**src/rtl/m6502_agu.sv**
```systemverilog
// m6502_agu: address-generation and memory-access sequencer for the 6502 core.
// Takes one request from decode, walks operand/pointer fetches over a
// ready-handshaked bus, performs the final load/store and returns data / EA.
//
// Ports:
//   clk, reset_n              clock, synchronous active-low reset
//   start, mode, kind         request strobe and addressing mode / access kind
//   op_addr                   first operand byte address (or vector address)
//   reg_x, reg_y, wr_value    index registers and store data, latched at start
//   addr, rd_req, wr_en,
//   wr_data, rd_data, ready   memory bus (one transaction held until ready=1)
//   busy, done                sequencer status, done is a one-cycle pulse
//   data_out, ea, page_cross  loaded byte, effective address, index carry
//
// Build option: define M6502_JMP_IND_BUG_EN to reproduce the NMOS JMP (ind)
// page-wrap on the pointer high-byte fetch; undefined gives 65C02 behaviour.
module m6502_agu #(
    parameter int unsigned ADDR_W  = 16,
    parameter int unsigned DATA_W  = 8,
    parameter int unsigned ZP_WRAP = 1
) (
    input  logic              clk,
    input  logic              reset_n,
    input  logic              start,
    input  logic [3:0]        mode,
    input  logic [1:0]        kind,
    input  logic [ADDR_W-1:0] op_addr,
    input  logic [DATA_W-1:0] reg_x,
    input  logic [DATA_W-1:0] reg_y,
    input  logic [DATA_W-1:0] wr_value,
    output logic [ADDR_W-1:0] addr,
    output logic              rd_req,
    output logic              wr_en,
    output logic [DATA_W-1:0] wr_data,
    input  logic [DATA_W-1:0] rd_data,
    input  logic              ready,
    output logic              busy,
    output logic              done,
    output logic [DATA_W-1:0] data_out,
    output logic [ADDR_W-1:0] ea,
    output logic              page_cross
);

    localparam logic [3:0] M_VECTOR  = 4'd1;
    localparam logic [3:0] M_IMM     = 4'd3;
    localparam logic [3:0] M_Z       = 4'd4;
    localparam logic [3:0] M_Z_X     = 4'd5;
    localparam logic [3:0] M_Z_Y     = 4'd6;
    localparam logic [3:0] M_ABS     = 4'd7;
    localparam logic [3:0] M_ABS_X   = 4'd8;
    localparam logic [3:0] M_ABS_Y   = 4'd9;
    localparam logic [3:0] M_IND_X   = 4'd11;
    localparam logic [3:0] M_IND_Y   = 4'd12;
    localparam logic [3:0] M_IND_ABS = 4'd13;

    localparam logic [1:0] K_NONE  = 2'd0;
    localparam logic [1:0] K_LOAD  = 2'd1;
    localparam logic [1:0] K_STORE = 2'd2;
    localparam logic [1:0] K_ADDR  = 2'd3;

    typedef enum logic [2:0] {
        S_IDLE, S_OP_LO, S_OP_HI, S_PTR_LO, S_PTR_HI, S_ACCESS, S_DONE
    } state_t;

    state_t            state_q, state_d;
    logic [3:0]        mode_q, mode_d;
    logic [1:0]        kind_q, kind_d;
    logic [ADDR_W-1:0] op_q, op_d;
    logic [7:0]        x_q, x_d, y_q, y_d, lo_q, lo_d;
    logic [DATA_W-1:0] wv_q, wv_d, dout_q, dout_d;
    logic [15:0]       ptr_q, ptr_d, ea_q, ea_d;
    logic              pc_q, pc_d, fix_q, fix_d;
    logic [ADDR_W-1:0] addr_q, addr_d;
    logic              rd_req_q, rd_req_d, wr_en_q, wr_en_d, busy_q, busy_d, done_q, done_d;
    logic [DATA_W-1:0] wr_data_q, wr_data_d;

    logic              xfer;
    logic [7:0]        rd_byte, zidx, aidx;
    logic [15:0]       word, zsum;
    logic [16:0]       asum;

    // Zero-page base + index, optionally wrapped inside page 0.
    function automatic logic [15:0] zp_add(input logic [7:0] a, input logic [7:0] b);
        logic [8:0] s;
        s = {1'b0, a} + {1'b0, b};
        if (ZP_WRAP != 0) zp_add = {8'h00, s[7:0]};
        else              zp_add = {7'h00, s};
    endfunction

    // 16-bit base + index; bit 16 is the carry out of the low byte.
    function automatic logic [16:0] idx_add(input logic [15:0] w, input logic [7:0] i);
        logic [8:0] ls;
        ls = {1'b0, w[7:0]} + {1'b0, i};
        idx_add = {ls[8], w + {8'h00, i}};
    endfunction

    // Address of the pointer high byte.
    function automatic logic [15:0] ptr_inc(input logic [15:0] p, input logic [3:0] m);
        logic [15:0] same_page;
        same_page = {p[15:8], p[7:0] + 8'd1};
        if (m == M_IND_ABS) begin
`ifdef M6502_JMP_IND_BUG_EN
            ptr_inc = same_page;
`else
            ptr_inc = p + 16'd1;
`endif
        end else if (ZP_WRAP != 0) begin
            ptr_inc = same_page;
        end else begin
            ptr_inc = p + 16'd1;
        end
    endfunction

    // State and datapath registers.
    always_ff @(posedge clk) begin
        if (!reset_n) begin
            state_q   <= S_IDLE;
            mode_q    <= '0;
            kind_q    <= '0;
            op_q      <= '0;
            x_q       <= '0;
            y_q       <= '0;
            lo_q      <= '0;
            wv_q      <= '0;
            dout_q    <= '0;
            ptr_q     <= '0;
            ea_q      <= '0;
            pc_q      <= 1'b0;
            fix_q     <= 1'b0;
            addr_q    <= '0;
            rd_req_q  <= 1'b0;
            wr_en_q   <= 1'b0;
            wr_data_q <= '0;
            busy_q    <= 1'b0;
            done_q    <= 1'b0;
        end else begin
            state_q   <= state_d;
            mode_q    <= mode_d;
            kind_q    <= kind_d;
            op_q      <= op_d;
            x_q       <= x_d;
            y_q       <= y_d;
            lo_q      <= lo_d;
            wv_q      <= wv_d;
            dout_q    <= dout_d;
            ptr_q     <= ptr_d;
            ea_q      <= ea_d;
            pc_q      <= pc_d;
            fix_q     <= fix_d;
            addr_q    <= addr_d;
            rd_req_q  <= rd_req_d;
            wr_en_q   <= wr_en_d;
            wr_data_q <= wr_data_d;
            busy_q    <= busy_d;
            done_q    <= done_d;
        end
    end

    // Next state and datapath.
    always_comb begin
        state_d = state_q;
        mode_d  = mode_q;
        kind_d  = kind_q;
        op_d    = op_q;
        x_d     = x_q;
        y_d     = y_q;
        lo_d    = lo_q;
        wv_d    = wv_q;
        dout_d  = dout_q;
        ptr_d   = ptr_q;
        ea_d    = ea_q;
        pc_d    = pc_q;
        fix_d   = fix_q;
        xfer    = (rd_req_q | wr_en_q) & ready;
        rd_byte = rd_data[7:0];
        word    = {rd_byte, lo_q};
        zidx    = 8'h00;
        if (mode_q == M_Z_X || mode_q == M_IND_X) zidx = x_q;
        else if (mode_q == M_Z_Y)                 zidx = y_q;
        aidx    = 8'h00;
        if (mode_q == M_ABS_X)                             aidx = x_q;
        else if (mode_q == M_ABS_Y || mode_q == M_IND_Y)   aidx = y_q;
        zsum    = zp_add(rd_byte, zidx);
        asum    = idx_add(word, aidx);

        case (state_q)
            S_IDLE: if (start) begin
                mode_d = mode;
                kind_d = kind;
                op_d   = op_addr;
                x_d    = reg_x[7:0];
                y_d    = reg_y[7:0];
                wv_d   = wr_value;
                pc_d   = 1'b0;
                fix_d  = 1'b0;
                if (kind == K_NONE) begin
                    state_d = S_DONE;
                end else begin
                    case (mode)
                        M_IMM: begin
                            state_d = S_ACCESS;
                            ea_d    = op_addr[15:0];
                            if (kind == K_STORE) kind_d = K_LOAD;
                        end
                        M_VECTOR, M_Z, M_Z_X, M_Z_Y, M_ABS, M_ABS_X, M_ABS_Y,
                        M_IND_X, M_IND_Y, M_IND_ABS: state_d = S_OP_LO;
                        default: state_d = S_DONE;   // IMPL and unused codes
                    endcase
                end
            end
            S_OP_LO: if (xfer) begin
                lo_d = rd_byte;
                case (mode_q)
                    M_Z, M_Z_X, M_Z_Y: begin
                        ea_d    = zsum;
                        state_d = S_ACCESS;
                    end
                    M_IND_X: begin
                        ptr_d   = zsum;
                        state_d = S_PTR_LO;
                    end
                    M_IND_Y: begin
                        ptr_d   = {8'h00, rd_byte};
                        state_d = S_PTR_LO;
                    end
                    default: state_d = S_OP_HI;
                endcase
            end
            S_OP_HI: if (xfer) begin
                case (mode_q)
                    M_VECTOR: begin
                        ea_d    = word;
                        state_d = S_DONE;
                    end
                    M_IND_ABS: begin
                        ptr_d   = word;
                        state_d = S_PTR_LO;
                    end
                    default: begin
                        ea_d    = asum[15:0];
                        pc_d    = asum[16];
                        state_d = S_ACCESS;
                    end
                endcase
            end
            S_PTR_LO: if (xfer) begin
                lo_d    = rd_byte;
                state_d = S_PTR_HI;
            end
            S_PTR_HI: if (xfer) begin
                case (mode_q)
                    M_IND_ABS: begin
                        ea_d    = word;
                        state_d = S_DONE;
                    end
                    M_IND_Y: begin
                        // Y is applied in a bubble cycle before the access.
                        ea_d    = asum[15:0];
                        pc_d    = asum[16];
                        fix_d   = 1'b1;
                        state_d = S_ACCESS;
                    end
                    default: begin
                        ea_d    = word;
                        state_d = S_ACCESS;
                    end
                endcase
            end
            S_ACCESS: begin
                if (fix_q) begin
                    fix_d = 1'b0;
                end else if (kind_q == K_ADDR) begin
                    state_d = S_DONE;
                end else if (xfer) begin
                    if (kind_q == K_LOAD) dout_d = rd_data;
                    state_d = S_DONE;
                end
            end
            S_DONE:  state_d = S_IDLE;
            default: state_d = S_IDLE;
        endcase
    end

    // Registered bus/status outputs for the state being entered.
    always_comb begin
        addr_d    = addr_q;
        rd_req_d  = 1'b0;
        wr_en_d   = 1'b0;
        wr_data_d = wr_data_q;
        busy_d    = (state_d != S_IDLE) && (state_d != S_DONE);
        done_d    = (state_d == S_DONE);
        case (state_d)
            S_OP_LO: begin
                addr_d   = op_d;
                rd_req_d = 1'b1;
            end
            S_OP_HI: begin
                addr_d   = op_d + ADDR_W'(1);
                rd_req_d = 1'b1;
            end
            S_PTR_LO: begin
                addr_d   = ADDR_W'(ptr_d);
                rd_req_d = 1'b1;
            end
            S_PTR_HI: begin
                addr_d   = ADDR_W'(ptr_inc(ptr_d, mode_d));
                rd_req_d = 1'b1;
            end
            S_ACCESS: if (!fix_d) begin
                if (kind_d == K_LOAD) begin
                    addr_d   = ADDR_W'(ea_d);
                    rd_req_d = 1'b1;
                end else if (kind_d == K_STORE) begin
                    addr_d    = ADDR_W'(ea_d);
                    wr_en_d   = 1'b1;
                    wr_data_d = wv_d;
                end
            end
            default: ;
        endcase
    end

    assign addr       = addr_q;
    assign rd_req     = rd_req_q;
    assign wr_en      = wr_en_q;
    assign wr_data    = wr_data_q;
    assign busy       = busy_q;
    assign done       = done_q;
    assign data_out   = dout_q;
    assign ea         = ADDR_W'(ea_q);
    assign page_cross = pc_q;

endmodule

```
**config.mk**
```make
export PLATFORM = asap7
export DESIGN_NAME = m6502_agu
export DESIGN_NICKNAME = d
export VERILOG_FILES = /design/src/rtl/m6502_agu.sv
export SDC_FILE = /design/constraint.sdc
export NUM_CORES = 1
export LEC_CHECK = 0
export ABC_AREA = 0
export BUFFER_PORTS_ARGS = -buffer_cell BUFx2_ASAP7_75t_R
export CAP_MARGIN = 15
export CORE_MARGIN = 0.5
export CORE_UTILIZATION = 50
export CORNER = TC
export DETAILED_ROUTE_END_ITERATION = 8
export PLACE_DENSITY = 0.71
export SYNTH_ARGS = -nofsm -noshare
export SYNTH_HDL_FRONTEND = slang
export SYNTH_SLANG_ARGS = --single-unit
```
**constraint.sdc**
```tcl
# times in ps, capacitances in fF
create_clock -name clk -period 1620 [get_ports clk]
set_input_delay 243 -clock clk [delete_from_list [all_inputs] [get_ports clk]]
set_output_delay 243 -clock clk [all_outputs]
set_load 2 [all_outputs]
```
**asap7_excerpts/config.mk**
```make
# Excerpt of asap7/config.mk
# The design's config.mk overrides what is set with ?=.
export DONT_USE_CELLS          = *x1p*_ASAP7* *xp*_ASAP7*
export DONT_USE_CELLS          += SDF* ICG*
export IO_PLACER_H             ?= M4
export IO_PLACER_V             ?= M5
export MIN_ROUTING_LAYER       ?= M2
export MIN_CLK_ROUTING_LAYER   ?= M4
export MAX_ROUTING_LAYER       ?= M7
```
**asap7_excerpts/tech.lef**
```lef
# Excerpt of asap7/lef/asap7_tech_1x_201209.lef
LAYER M1
  TYPE ROUTING ;
  DIRECTION VERTICAL ;
  PITCH 0.036 ;
  WIDTH 0.018 ;
END M1
LAYER M2
  TYPE ROUTING ;
  DIRECTION HORIZONTAL ;
  WIDTH 0.018 ;
  PITCH 0.045 0.036 ;
END M2
LAYER M3
  TYPE ROUTING ;
  DIRECTION VERTICAL ;
  PITCH 0.036 ;
  WIDTH 0.018 ;
END M3
LAYER M4
  TYPE ROUTING ;
  DIRECTION HORIZONTAL ;
  PITCH 0.048 ;
  WIDTH 0.024 ;
END M4
LAYER M5
  TYPE ROUTING ;
  DIRECTION VERTICAL ;
  PITCH 0.048 ;
  WIDTH 0.024 ;
END M5
LAYER M6
  TYPE ROUTING ;
  DIRECTION HORIZONTAL ;
  PITCH 0.064 ;
  WIDTH 0.032 ;
END M6
LAYER M7
  TYPE ROUTING ;
  DIRECTION VERTICAL ;
  PITCH 0.064 ;
  WIDTH 0.032 ;
  TYPE ROUTING ;
  DIRECTION VERTICAL ;
END M7
# Excerpt of asap7/lef/asap7sc7p5t_28_R_1x_220121a.lef
SITE asap7sc7p5t
  CLASS CORE ;
  SIZE 0.054 BY 0.270 ;
END asap7sc7p5t
```
**asap7_excerpts/setRC.tcl**
```tcl
# Excerpt of asap7/setRC.tcl
# Resistance in kohm and capacitance in fF, per um of wire. Final timing uses extracted values instead.
set_layer_rc -layer M2 -resistance 4.62311E-02 -capacitance 1.84542E-01
set_layer_rc -layer M3 -resistance 3.63251E-02 -capacitance 1.53955E-01
set_layer_rc -layer M4 -resistance 2.03083E-02 -capacitance 1.89434E-01
set_layer_rc -layer M5 -resistance 1.93005E-02 -capacitance 1.71593E-01
set_layer_rc -layer M6 -resistance 1.18619E-02 -capacitance 1.76146E-01
set_layer_rc -layer M7 -resistance 1.25311E-02 -capacitance 1.47030E-01
set_wire_rc -signal -resistance 3.23151E-02 -capacitance 1.73323E-01
set_wire_rc -clock -resistance 5.13971E-02 -capacitance 1.44549E-01
```
**asap7_excerpts/cells.lib**
```liberty
/* An excerpt, not the whole library; the values are those that the flow read. Cells: for some kinds
   of gate, the type with the most total area after synthesis (run 1). It also covers part of the
   worst setup path after synthesis (run 1). Delay tables are given for some arcs of that path, cut
   to the rows and columns near its slews and loads. Where several tables fit an arc's edges, the
   slowest sets its delay; tables that set no delay on this path are left out. The other tables are
   samples, cut to their first index points. All files have the units and conditions of the first.
   Everything else is left out. */
/* asap7/lib/NLDM/asap7sc7p5t_AO_RVT_TT_nldm_211120.lib.gz */
library (asap7sc7p5t_AO_RVT_TT_nldm_211120) {
  delay_model : table_lookup;
  capacitive_load_unit (1,ff);
  leakage_power_unit : "1pW";
  time_unit : "1ps";
  voltage_unit : "1V";
  nom_temperature : 25;
  nom_voltage : 0.7;
  operating_conditions (PVT_0P7V_25C) {
    process : 1;
    temperature : 25;
    voltage : 0.7;
  }
  lu_table_template (delay_template_7x7_x1) {
    variable_1 : input_net_transition;
    variable_2 : total_output_net_capacitance;
  }
  cell (AO21x1_ASAP7_75t_R) {
    area : 0.08748;
    leakage_power () {
      value : 121.333;
    }
    pin (Y) {
      direction : output;
      function : "(A1 * A2) + (B)";
      timing () {
        related_pin : "B";
        timing_sense : positive_unate;
        timing_type : combinational;
        when : "(!A1 * A2)";
        cell_fall (delay_template_7x7_x1) {
          index_1 ("20, 40, 80");
          index_2 ("1.44, 2.88, 5.76");
          values ( \
            "27.6486, 32.9208, 42.6057", \
            "32.0751, 37.433, 47.1668", \
            "38.4277, 43.9538, 53.8348" \
          );
        }
      }
    }
    pin (A1) {
      direction : input;
      capacitance : 0.556025;
    }
    pin (A2) {
      direction : input;
      capacitance : 0.57002;
    }
    pin (B) {
      direction : input;
      capacitance : 0.570737;
    }
  }
}
/* asap7/lib/NLDM/asap7sc7p5t_INVBUF_RVT_TT_nldm_220122.lib.gz */
library (asap7sc7p5t_INVBUF_RVT_TT_nldm_211120) {
  lu_table_template (delay_template_7x7_x1) {
    variable_1 : input_net_transition;
    variable_2 : total_output_net_capacitance;
  }
  cell (BUFx3_ASAP7_75t_R) {
    area : 0.08748;
    pin (Y) {
      direction : output;
      function : "A";
      timing () {
        related_pin : "A";
        timing_sense : positive_unate;
        timing_type : combinational;
        cell_rise (delay_template_7x7_x1) {
          index_1 ("5, 10, 20");
          index_2 ("5.76, 11.52");
          values ( \
            "21.9643, 29.8402", \
            "23.7218, 31.6066", \
            "26.961, 34.7612" \
          );
        }
      }
    }
    pin (A) {
      direction : input;
      capacitance : 0.62959;
    }
  }
  cell (INVx1_ASAP7_75t_R) {
    area : 0.04374;
    pin (Y) {
      direction : output;
      function : "!A";
      timing () {
        related_pin : "A";
        timing_sense : negative_unate;
        timing_type : combinational;
        cell_fall (delay_template_7x7_x1) {
          index_1 ("5, 10");
          index_2 ("2.88, 5.76");
          values ( \
            "13.0781, 22.4237", \
            "14.8368, 24.1492" \
          );
        }
      }
    }
    pin (A) {
      direction : input;
      capacitance : 0.619928;
    }
  }
}
/* asap7/lib/NLDM/asap7sc7p5t_OA_RVT_TT_nldm_211120.lib.gz */
library (asap7sc7p5t_OA_RVT_TT_nldm_211120) {
  lu_table_template (delay_template_7x7_x1) {
    variable_1 : input_net_transition;
    variable_2 : total_output_net_capacitance;
  }
  cell (OA211x2_ASAP7_75t_R) {
    area : 0.11664;
    leakage_power () {
      value : 158.446;
    }
    pin (Y) {
      direction : output;
      function : "(A1 * B * C) + (A2 * B * C)";
      timing () {
        related_pin : "B";
        timing_sense : positive_unate;
        timing_type : combinational;
        when : "(A1 * A2 * C)";
        cell_fall (delay_template_7x7_x1) {
          index_1 ("10, 20");
          index_2 ("1.44, 2.88, 5.76");
          values ( \
            "36.8354, 40.8781, 47.2683", \
            "40.1358, 44.159, 50.5925" \
          );
        }
      }
    }
    pin (A1) {
      direction : input;
      capacitance : 0.488092;
    }
    pin (A2) {
      direction : input;
      capacitance : 0.516908;
    }
    pin (B) {
      direction : input;
      capacitance : 0.393812;
    }
    pin (C) {
      direction : input;
      capacitance : 0.404454;
    }
  }
}
/* asap7/lib/NLDM/asap7sc7p5t_SEQ_RVT_TT_nldm_220123.lib */
library (asap7sc7p5t_SEQ_RVT_TT_nldm_220123) {
  power_lut_template (passive_power_template_7x1) {
    variable_1 : input_transition_time;
  }
  cell (DFFHQNx1_ASAP7_75t_R) {
    area : 0.2916;
    leakage_power () {
      value : 229.737;
    }
    pin (QN) {
      direction : output;
      function : "IQN";
    }
    pin (CLK) {
      direction : input;
      capacitance : 0.474736;
      internal_power () {
        when : "(!D * !QN)";
        fall_power (passive_power_template_7x1) {
          index_1 ("5, 10, 20");
          values ( \
            "0.573837, 0.570405, 0.564506" \
          );
        }
      }
    }
    pin (D) {
      direction : input;
      capacitance : 0.558822;
    }
    ff (IQN,IQNN) {
      clocked_on : "CLK";
      next_state : "!D";
    }
  }
}
/* asap7/lib/NLDM/asap7sc7p5t_SIMPLE_RVT_TT_nldm_211120.lib.gz */
library (asap7sc7p5t_SIMPLE_RVT_TT_nldm_211120) {
  lu_table_template (delay_template_7x7_x1) {
    variable_1 : input_net_transition;
    variable_2 : total_output_net_capacitance;
  }
  cell (AND2x2_ASAP7_75t_R) {
    area : 0.08748;
    leakage_power () {
      value : 149.786;
    }
    pin (Y) {
      direction : output;
      function : "(A * B)";
    }
    pin (A) {
      direction : input;
      capacitance : 0.483326;
    }
    pin (B) {
      direction : input;
      capacitance : 0.526322;
    }
  }
  cell (AND3x2_ASAP7_75t_R) {
    area : 0.10206;
    pin (Y) {
      direction : output;
      function : "(A * B * C)";
      timing () {
        related_pin : "C";
        timing_sense : positive_unate;
        timing_type : combinational;
        cell_rise (delay_template_7x7_x1) {
          index_1 ("40, 80");
          index_2 ("1.44, 2.88, 5.76");
          values ( \
            "34.4081, 38.6783, 45.7225", \
            "39.4322, 43.8043, 50.9881" \
          );
        }
      }
    }
    pin (A) {
      direction : input;
      capacitance : 0.590458;
    }
    pin (B) {
      direction : input;
      capacitance : 0.550805;
    }
    pin (C) {
      direction : input;
      capacitance : 0.584114;
    }
  }
  cell (NAND2x1_ASAP7_75t_R) {
    area : 0.08748;
    leakage_power () {
      value : 91.2355;
    }
    pin (Y) {
      direction : output;
      function : "(!A) + (!B)";
    }
    pin (A) {
      direction : input;
      capacitance : 0.990183;
    }
    pin (B) {
      direction : input;
      capacitance : 0.990331;
    }
  }
  cell (OR5x1_ASAP7_75t_R) {
    area : 0.11664;
    pin (Y) {
      direction : output;
      function : "(A) + (B) + (C) + (D) + (E)";
      timing () {
        related_pin : "D";
        timing_sense : positive_unate;
        timing_type : combinational;
        cell_fall (delay_template_7x7_x1) {
          index_1 ("40, 80");
          index_2 ("0.72, 1.44, 2.88");
          values ( \
            "51.3961, 55.9351, 63.1926", \
            "56.8545, 61.5112, 68.937" \
          );
        }
      }
    }
    pin (A) {
      direction : input;
      capacitance : 0.516661;
    }
    pin (B) {
      direction : input;
      capacitance : 0.469667;
    }
    pin (C) {
      direction : input;
      capacitance : 0.468006;
    }
    pin (D) {
      direction : input;
      capacitance : 0.468636;
    }
    pin (E) {
      direction : input;
      capacitance : 0.505944;
    }
  }
  cell (XNOR2x2_ASAP7_75t_R) {
    area : 0.16038;
    pin (Y) {
      direction : output;
      function : "(A * B) + (!A * !B)";
      timing () {
        related_pin : "A";
        timing_sense : negative_unate;
        timing_type : combinational;
        when : "!B";
        cell_rise (delay_template_7x7_x1) {
          index_1 ("5, 10");
          index_2 ("1.44, 2.88, 5.76");
          values ( \
            "28.9337, 32.2517, 38.2546", \
            "30.276, 33.5852, 39.6059" \
          );
        }
      }
    }
    pin (A) {
      direction : input;
      capacitance : 0.972655;
    }
    pin (B) {
      direction : input;
      capacitance : 0.940348;
    }
  }
}
```
### Use of the excerpt's cells after synthesis (run 1)

Cells by type
* DFFHQNx1: count 127, area of all instances 37.033 um^2
* OA211x2: count 78, area of all instances 9.098 um^2
* NAND2x1: count 99, area of all instances 8.661 um^2
* AND2x2: count 93, area of all instances 8.136 um^2
* AO21x1: count 87, area of all instances 7.611 um^2
* INVx1: count 120, area of all instances 5.249 um^2
* XNOR2x2: count 24, area of all instances 3.849 um^2
* BUFx3: count 15, area of all instances 1.312 um^2
* OR5x1: count 8, area of all instances 0.933 um^2
* AND3x2: count 1, area of all instances 0.102 um^2
* types not in the excerpt (37): count 587, area of all instances 65.872 um^2
* total: count 1239, area of all instances 147.856 um^2

### Cell delays on the worst setup path before layout (run 1)

OpenSTA, ideal clock, no wires.

* path type: input port to flip-flop
* input arrival: 243.0 ps

Arcs
* INVx1: pins A -> Y, transitions rise -> fall, input slew 0.0 ps, fanout 7, load capacitance 5.74 fF, arc delay 20.6 ps
* AO21x1: pins B -> Y, transitions fall -> fall, input slew 40.0 ps, fanout 4, load capacitance 2.44 fF, arc delay 35.8 ps
* INVx1: pins A -> Y, transitions fall -> rise, input slew 21.4 ps, fanout 1, load capacitance 2.00 fF, arc delay 18.0 ps
* FAx1: pins B -> CON, transitions rise -> fall, input slew 22.5 ps, fanout 4, load capacitance 2.26 fF, arc delay 30.4 ps
* OR5x1: pins D -> Y, transitions fall -> fall, input slew 41.7 ps, fanout 1, load capacitance 0.39 fF, arc delay 49.5 ps
* OA211x2: pins B -> Y, transitions fall -> fall, input slew 13.8 ps, fanout 1, load capacitance 0.40 fF, arc delay 35.1 ps
* AO32x1: pins B2 -> Y, transitions fall -> fall, input slew 12.0 ps, fanout 4, load capacitance 2.21 fF, arc delay 37.2 ps
* AND2x2: pins B -> Y, transitions fall -> fall, input slew 21.5 ps, fanout 1, load capacitance 0.97 fF, arc delay 23.8 ps
* XNOR2x2: pins A -> Y, transitions fall -> rise, input slew 8.7 ps, fanout 2, load capacitance 1.02 fF, arc delay 29.0 ps
* AO221x1: pins B2 -> Y, transitions rise -> rise, input slew 10.8 ps, fanout 4, load capacitance 2.82 fF, arc delay 34.1 ps
* AND3x1: pins A -> Y, transitions rise -> rise, input slew 31.1 ps, fanout 6, load capacitance 4.93 fF, arc delay 47.5 ps
* AND3x2: pins C -> Y, transitions rise -> rise, input slew 48.3 ps, fanout 4, load capacitance 2.12 fF, arc delay 37.5 ps
* BUFx3: pins A -> Y, transitions rise -> rise, input slew 18.1 ps, fanout 10, load capacitance 8.51 fF, arc delay 30.1 ps
* AND5x1: pins B -> Y, transitions rise -> rise, input slew 29.0 ps, fanout 1, load capacitance 0.86 fF, arc delay 42.5 ps
* AO211x2: pins C -> Y, transitions rise -> rise, input slew 18.1 ps, fanout 1, load capacitance 0.56 fF, arc delay 23.4 ps

* data arrival time: 737.6 ps
* data required time: 1600.5 ps
* slack: 862.9 ps

==> results of run 1 <==
[state kept, by name (all words and copies together), names as in the netlist, 16 cells and up]
| signal | cells |
|---|---|
| op_q | 16 |
| ptr_q | 16 |
| addr | 16 |
| ea | 16 |
[cell usage in the layout (no fill, tap or decap), types with 4 or more instances in the layout]
master                synthesis  layout
OA21x2_ASAP7_75t_R           49      49
AO222x2_ASAP7_75t_R          10      10
AND3x1_ASAP7_75t_R           44      44
BUFx10_ASAP7_75t_R            0      19
NAND3x1_ASAP7_75t_R           5       5
XOR2x2_ASAP7_75t_R           12      12
AND2x2_ASAP7_75t_R           93      93
OA211x2_ASAP7_75t_R          78      78
NAND2x1_ASAP7_75t_R          99      99
OA222x2_ASAP7_75t_R           4       4
XNOR2x2_ASAP7_75t_R          24      24
OR4x1_ASAP7_75t_R            21      21
AND5x1_ASAP7_75t_R           12      12
AOI211x1_ASAP7_75t_R          6       6
BUFx2_ASAP7_75t_R            73     111
AO211x2_ASAP7_75t_R          12      12
OR5x1_ASAP7_75t_R             8       8
OR2x2_ASAP7_75t_R            34      34
NOR2x1_ASAP7_75t_R           43      43
MAJx2_ASAP7_75t_R             6       6
INVx1_ASAP7_75t_R           120     120
AND4x1_ASAP7_75t_R           21      21
NOR3x1_ASAP7_75t_R            5       5
AO221x1_ASAP7_75t_R          43      43
AO32x1_ASAP7_75t_R           18      18
OAI21x1_ASAP7_75t_R          23      23
AO22x1_ASAP7_75t_R           12      12
OR3x1_ASAP7_75t_R            60      60
DFFHQNx1_ASAP7_75t_R        127     127
OAI22x1_ASAP7_75t_R          12      12
AOI21x1_ASAP7_75t_R          29      29
AO21x1_ASAP7_75t_R           87      87
AOI22x1_ASAP7_75t_R           5       5
BUFx3_ASAP7_75t_R            15       4
[layer usage]
| layer | track usage, % | wire (microns) | vias to the layer above |
|---|---|---|---|
| M7 | 0 | 0 | - |
| M2 | 34.2 | 1390 | 6666 |
| M3 | 29.1 | 1910 | 1055 |
| M4 | 3.41 | 504 | 110 |
| M5 | 2.53 | 75 | 0 |
| M6 | 0 | 0 | 0 |
| M1 | - | - | 4576 |
[worst paths after layout]
kind	endpoint	slack, ps	cells past startpoint
setup / recovery	addr[14]	746	16
hold / removal	ptr_q[8]	64	2
setup reg to reg	addr[14]	746	16
hold reg to reg	ptr_q[8]	64	2
[where the power goes]
part           total [uW]  internal (uW)  switching [uW]
clock                 119           73.1            45.7
sequential            137            119            17.8
combinational         180           81.2            98.9
[stage by stage]
| step | power, uW | instance area, sq um | util (%) |
|---|---|---|---|
| after global routing | 447 | 160 | 54.8 |
| final | 436 | 160 | 54.8 |
| after global placement | 317 | 153 | 52.4 |
| after detailed placement | 318 | 153 | 52.4 |
| after CTS | 434 | 160 | 54.8 |
| after floorplan | 295 | 148 | - |
[worst reg2reg max path, delay by kind of cell (launching register included)]
family                     cells  stage delay (ps)
DFF                            1              113
AOI/OAI and AO/OA              5              171
and+or+nand+nor                7              381
buffers and inverters          2              134
adders and majority gates      1               32
xor gates and xnor gates       1               31
[layout make-up]
type	instances	area, sq um	area share, %
multi-input cells	897	98.1	61.5
flip-flops and latches	127	37.0	23.2
repair buffers	114	8.37	5.24
clock buffers	24	5.37	3.36
inverters	122	5.37	3.36
well taps	126	3.67	2.30
clock inverters	8	1.71	1.07
[cell families (layout without fill, tap and decap cells)]
logic type,count (synthesis),in the layout,share of synthesized area (%)
simple gates,449,449,28.2
buf+inv,215,268,8.61
compound gates,404,404,33.5
xor+xnor,36,36,3.90
flops,127,127,25.0
fa+ha+maj,8,8,0.809
==> results.txt, run 1 <==
* Category of the worst setup path launch point: flip-flop
- Power per Cell Area: 2730 nW/um^2
- Global-route wire length before repair: 5840 microns
- Hold is met by around 64 ps.
* Worst-Margin Slew: slightly above 200 ps
- Max_cap viols: 0
- Layout Area Growth over Synthesis: 7.95%
* Beginning of the worst hold path: ptr_q[8]
- The floorplan has 63 rows.
- For this run, the slowest stage of the critical path takes 113 ps.
- Crit path setup slack, layout: 746 ps
- Measured against its own limit, the worst slew margin works out to between 30% and 40%.
- Worst-path maximum fanout: 24
- Inst Count DP: about 1.4k
- The max-slew violation count is 0.
* Wire length per cell: 2.74 microns
* Clock skew after layout: 7.23 ps
- Counting distinct cell types in the post-synthesis netlist gives 47.
- The floorplan step defined a die boundary enclosing 331 sq um.
* Outcome: completed
- After filler insertion, the fill cell instance count of the layout stands at 1537.
- Maximum clock frequency: 1140 MHz
* Global router's overall resource usage: 14.3%
- Worst-path clk slew: 16 ps
- Req. time, crit path: between 1500 and 2000 ps
- Together, buffers and inverters on the worst path number 2.
- Number of vias per cell after detailed routing: 8.75
* Post-CTS Hold Fix Bufs: 0
* Crit share post-route: 54.0%
* Cts bufs inserted: 17
* Origin of the critical flop-to-flop path: mode_q[2]
* Die outline height: around 18 microns
- Synth cell count leaders: DFFHQNx1_ASAP7_75t_R, INVx1_ASAP7_75t_R, NAND2x1_ASAP7_75t_R
- After the last flow step, the layout net total stands at 1339.
- Cell with the biggest individual delay on the critical path: DFFHQNx1_ASAP7_75t_R
- Vias after detailed routing: 12.4k
- Walking the worst path, the cells encountered are INVx1, OR3x1, OR2x2, AO21x1, INVx1, FAx1, OR5x1, OA211x2, AO32x1, AND2x2, XNOR2x2, AO221x1, AND3x1, AND3x2, AND5x1, AO211x2.
* Number of storage elements in the synthesis netlist: 127
* Placed wire-length estimate after detailed placement: 2890 microns
- Initial Util: about 51%
- CTS tree: built
* Number of port buffers: 110
- Final cell count without fillers: 1418
- Critical path's most frequent cell: INVx1_ASAP7_75t_R
* Element type at the critical path end: flip-flop
- The cell count after synthesis came out at 1239.
- Pin count of the biggest net entering global routing: 65
- Diode insertion count for antenna repair: 0
- The path class of the tightest hold or removal check is reg2reg.
- After routing, the total negative slack on setup checks comes to 0 ps.
- Setup violations remaining at the end of the flow were counted as 0.
- Wires add up to approximately 4000 microns.
- Number of hold violations in the final report: 0
* RSZ-0062 raised after global routing: false
- For this run, the detailed router's first-pass iteration total came to 5.
- The H-tree generated during clock tree synthesis spans 4 levels.
- Syn Nets: 1299
* Post-CTS setup buffer count: 0
- Mapped Avg Cell Area: 0.119 sq um
- GP Congestion: 0.619
- The top cell type by area accounts for 25.0% of the synthesized area.
- Top cells by area in the synthesized netlist: DFFHQNx1_ASAP7_75t_R, OA211x2_ASAP7_75t_R, NAND2x1_ASAP7_75t_R
* Async set or reset register ratio after synthesis: 0%
- In this run, the number of DRC markers left after iteration 0 of detailed routing was 433.
- The clock passes through at most 2 buffers.
- Source-to-sink clock delay at the later pin of the worst-skew pair: approximately 87 ps
* Arrival time of the worst setup path: about 950 ps
- Vias in the first global route: 10.7k
- The smallest clock period supported by the final layout is computed as 874 ps.
* Total I/O pin count: 111
* Max VDD drop: 1.07 mV
* Worst slack after detailed placement: 762 ps
- The core region is between 200 and 300 sq um.
- The die is approximately 18 microns wide.
- GRT overflow: 0
- Most area-hungry cell type in the Yosys netlist: DFFHQNx1_ASAP7_75t_R
- After detailed routing, the number of remaining DRC violations is 0.
- In this run the worst setup path begins at mode_q[2].
- In this run the static leakage power is 0.147 uW.
* Library cell used as clock root buffer: BUFx4_ASAP7_75t_R
- TritonCTS sink count: 127
* Family with the most delay on the worst path: simple AND/OR/NAND/NOR gates
- Routed Antenna Nets: 0
- The post-route netlist has roughly 38% of its cells at a drive strength greater than 1.
* Post-synthesis instance area: between 100 and 150 sq um
* Total of cells resized after clock tree synthesis: 0
- Yosys instantiated no cell more often than DFFHQNx1_ASAP7_75t_R.
- Top FF cell, synth: DFFHQNx1_ASAP7_75t_R
* Critical path class: reg2reg
- Fraction of the yosys area taken by sequential cells: between 20% and 30%
- For this run, the number of Yosys warnings is 1.
No activity file was read; power rests on OpenSTA's default activity.
==> inputs of run 2 (changes only) <==
--- a/config.mk
+++ b/config.mk
@@ -5,7 +5,7 @@
 export SDC_FILE = /design/constraint.sdc
 export NUM_CORES = 1
 export LEC_CHECK = 0
-export ABC_AREA = 0
+export ABC_AREA = 1
 export BUFFER_PORTS_ARGS = -buffer_cell BUFx2_ASAP7_75t_R
 export CAP_MARGIN = 15
 export CORE_MARGIN = 0.5
==> constraint.sdc (replaced) <==
# times in ps, capacitances in fF
create_clock -name clk -period 860 [get_ports clk]
set_input_delay 129 -clock clk [delete_from_list [all_inputs] [get_ports clk]]
set_output_delay 129 -clock clk [all_outputs]
set_load 2 [all_outputs]
==> results.txt, run 2 <==
* Die Area: 327 sq um (was 331 sq um)
- The number of hold-repair buffers added at the cts stage came to 0 (unchanged).
* Routed M2 length: 1410 microns (was 1390 microns)
- Sequence of cells on the critical path: INVx2, OAI21x1, INVx2, NAND2x1, NAND2x1, OA21x2, OR5x1, INVx1, NAND2x1, INVx1, AO21x1, NAND2x1, AOI21x1 (was INVx1, OR3x1, OR2x2, AO21x1, INVx1, FAx1, OR5x1, OA211x2, AO32x1, AND2x2, XNOR2x2, AO221x1, AND3x1, AND3x2, AND5x1, AO211x2).
- The cell with the most instances after synthesis is INVx1_ASAP7_75t_R (was DFFHQNx1_ASAP7_75t_R).
- Synth cell count leaders: INVx1_ASAP7_75t_R, NOR2x1_ASAP7_75t_R, DFFHQNx1_ASAP7_75t_R (was DFFHQNx1_ASAP7_75t_R, INVx1_ASAP7_75t_R, NAND2x1_ASAP7_75t_R)
- Nets@finish: 1439 (was 1339)
- The largest delay contributor family on the critical path was simple AND/OR/NAND/NOR gates (unchanged).
- GP Congestion: 0.612 (was 0.619)
* Worst min-delay path category: reg2reg (unchanged)
- Library cell used as clock root buffer: BUFx4_ASAP7_75t_R (unchanged)
* Standard-cell rows: 63 (unchanged)
- Seq. cell area: 37.0 sq um (unchanged)
- The cell area reported after detailed placement was 154 sq um (was 153 sq um).
- Die outline height: 18.1 microns (was 18.2 microns)
- Wire length per cell: 2.44 microns (was 2.74 microns)
* Vias after detailed routing: 11.7k (was 12.4k)
* Cts bufs inserted: 17 (unchanged)
- Syn Nets: 1363 (was 1299)
- The area of the multi-input gates came to 94.8 sq um (was 98.1 sq um).
- The most common flop cell mapped by yosys is DFFHQNx1_ASAP7_75t_R (unchanged).
* RSZ-0062 raised after global routing: false (unchanged)
- The wire length on M3 is 1780 microns (was 1910 microns).
- Number of buffer and inverter stages on the critical path: 4 (was 2)
* Crit share post-route: 77.7% (was 54.0%)
* Initial Util: 50.5% (was 50.8%)
* Worst max-slew margin expressed relative to the limit: 11.1% (was 35.1%)
- Post-synthesis instance area: 146 sq um (was 148 sq um)
* Mapped Avg Cell Area: 0.112 sq um (was 0.119 sq um)
- The worst flop-to-flop path endpoint was addr[4] (was addr[14]).
* Origin of the critical flop-to-flop path: rd_req (was mode_q[2])
- Cells after synthesis: 1303 (was 1239)
* Routed Antenna Nets: 0 (unchanged)
- The CTS H-tree depth was 4 (unchanged).
- Cell with the biggest individual delay on the critical path: INVx2_ASAP7_75t_R (was DFFHQNx1_ASAP7_75t_R)
* Setup slack of the most critical reg-to-reg path: 192 ps (was 746 ps)
* Slowest Stage Delay on Critical Path: 93 ps (was 113 ps)
- The via density per instance came to 7.68 (was 8.75).
- The post-route core utilization was 55.6% (was 54.8%).
- Routed length on M4: 441 microns (was 504 microns)
- Outcome: completed (unchanged).
* Total of cells resized after clock tree synthesis: 0 (unchanged)
- Worst-path maximum fanout: 28 (was 24)
- Layout Area Growth over Synthesis: 10.1% (was 7.95%)
- The arrival time of data at the critical path endpoint was 744 ps (was 947 ps).
* Destination of the critical timing path: addr[4] (was addr[14])
- The upper clock frequency limit came to 1500 MHz (was 1140 MHz).
- The count of final hold-check violations came to 0 (unchanged).
* CTS tree: built (unchanged)
- The cell depth of the worst setup path is 13 (was 16).
* Total I/O pin count: 111 (unchanged)
- Top cells by area in the synthesized netlist: DFFHQNx1_ASAP7_75t_R, NOR2x1_ASAP7_75t_R, AOI21x1_ASAP7_75t_R (was DFFHQNx1_ASAP7_75t_R, OA211x2_ASAP7_75t_R, NAND2x1_ASAP7_75t_R).
- First-pass detailed-route iteration total: 4 (was 5)
* Placed wire-length estimate after detailed placement: 2930 microns (was 2890 microns)
- The latest clock arrival within the worst-skew pair is 88 ps (was 87 ps).
- Clock skew after layout: 6.52 ps (was 7.23 ps)
- Die W: 18.1 microns (was 18.2 microns)
- Post-route cell area: 161 sq um (was 160 sq um)
- Beginning of the critical path: rd_req (was mode_q[2])
* Worst-Margin Slew: 284 ps (was 208 ps)
- Req. time, crit path: 935 ps (was 1692 ps)
- The final-report setup violation count was 0 (unchanged).
- The type of the worst setup path is reg2reg (unchanged).
* Share of post-route cells with drive strength above 1: 25.8% (was 37.7%)
* Count of cells along the worst register-to-register path: 13 (was 16)
* Highest-count cells in the layout ignoring fill and taps: INVx1_ASAP7_75t_R, NOR2x1_ASAP7_75t_R, DFFHQNx1_ASAP7_75t_R, NAND2x1_ASAP7_75t_R, BUFx2_ASAP7_75t_R (was DFFHQNx1_ASAP7_75t_R, INVx1_ASAP7_75t_R, BUFx2_ASAP7_75t_R, NAND2x1_ASAP7_75t_R, AND2x2_ASAP7_75t_R)
* Count of different cell masters after synthesis: 45 (was 47)
- The cell type contributing the most total cell area after synthesis is DFFHQNx1_ASAP7_75t_R (unchanged).
* Core ar.: 289 sq um (was 291 sq um)
- The number of fill cells in the layout came to 1604 (was 1537).
- The peak supply drop is 2.32 mV (was 1.07 mV).
* Residual DRC count: 0 (unchanged)
* Vias in the first global route: 10.4k (was 10.7k)
- Diode insertion count for antenna repair: 0 (unchanged)
* Post-CTS setup buffer count: 0 (unchanged)
- The DRC marker count from the first detailed-route iteration came to 255 (was 433).
- Pin count of the biggest net entering global routing: 62 (was 65)
* Category of the worst setup path launch point: flip-flop (unchanged)
- The final routed wirelength across all metal layers was 3700 microns (was 3880 microns).
- The total congestion overflow after global routing was 0 (unchanged).
- The element type at the critical path end was a flip-flop (unchanged).
* Leakage power of the design: 0.142 uW (was 0.147 uW)
* Max_cap viols: 0 (unchanged)
- The most common cell type on the critical path is NAND2x1_ASAP7_75t_R (was INVx1_ASAP7_75t_R).
- TritonCTS sink count: 127 (unchanged)
- Async set or reset register ratio after synthesis: 0% (unchanged)
- Count of warnings emitted by yosys: 1 (unchanged)
- The final total negative setup slack was 0 ps (unchanged).
* Clock Path Buffers: 2 (unchanged)
- The time the final worst path needs with I/O delays and setup came to 668 ps (was 874 ps).
- Number of storage elements in the synthesis netlist: 127 (unchanged)
- The portion of the post-synthesis area used by sequential elements is 25.3% (was 25.0%).
* Most frequent standard cell in the layout excluding fill and tap cells: INVx1_ASAP7_75t_R (was DFFHQNx1_ASAP7_75t_R)
- Number of port buffers: 110 (unchanged)
- Share of Yosys cell area claimed by the top area cell type: 25.3% (was 25.0%)
* Number of slew-limit violations in the final report: 0 (unchanged)
- Global-route wire length before repair: 5580 microns (was 5840 microns)
- Worst-path clk slew: 17 ps (was 16 ps)
* Global router's overall resource usage: 13.9% (was 14.3%)
- Power per Cell Area: 4170 nW/um^2 (was 2730 nW/um^2)
run 2: cell types whose count changed after synthesis, moves of 32 or more:
cell / change
NOR2x1_ASAP7_75t_R: +106
INVx1_ASAP7_75t_R: +75
AOI21x1_ASAP7_75t_R: +70
OA211x2_ASAP7_75t_R: -59
OAI21x1_ASAP7_75t_R: +54
AO221x1_ASAP7_75t_R: -37
OR2x2_ASAP7_75t_R: -34
OR3x1_ASAP7_75t_R: -32
run 2: logic make-up after synthesis:
group           share of synthesized area [%]
simple gates                             30.8
compound gates                           32.2
buf+inv                                  9.82
flops                                    25.3
xor+xnor                                 1.44
fa+ha+maj                               0.369
run 2: final cells by class:
type | instances | share of cell area [%]
Multi-Input combinational cell | 905 | 58.9
Inverter | 213 | 6.05
Tap cell | 126 | 2.28
Sequential cell | 127 | 23.0
Clock inverter | 11 | 1.56
Timing Repair Buffer | 115 | 5.26
Clock buffer | 21 | 2.95
run 2: metal layers:
layer	global-route usage, %	vias up	share of wire (%)
M7	0	-	0
M6	0	0	0
M5	2.28	2	1.8
M4	3.27	108	12
M3	28.0	826	48
M2	34.1	6256	38
M1	-	4467	-
run 2: power by group:
part           internal [uW]  switching [uW]  total, uW  leakage, uW
Clock                    126            90.7        217      0.00883
Sequential               209            12.7        222       0.0283
Combinational           85.7             147        233        0.105
run 2: stage by stage:
step / setup WS [ps] / std cells / power (uW) / hold WS [ps]
finish: 192 / 1518 / 672 / 52.5
global route: 184 / 1518 / 689 / 54.6
CTS: 216 / 1518 / 671 / 53.1
detailed placement: 170 / 1486 / 458 / 53.0
global placement: 179 / 1486 / 457 / 53.0
floorplan: 279 / 1303 / 425 / 51.4
run 2: worst min path at each step:
stage / from / endpoint / slack [ps] / cells after the start
floorplan: wr_data[0] / wr_data[0] / 51 / 1
global placement: wr_data[7] / wr_data[7] / 53 / 1
global route: wr_data[2] / wr_data[2] / 55 / 1
detailed placement: wr_data[5] / wr_data[5] / 53 / 1
finish: wr_data[7] / wr_data[7] / 52 / 1
CTS: wr_data[7] / wr_data[7] / 53 / 1
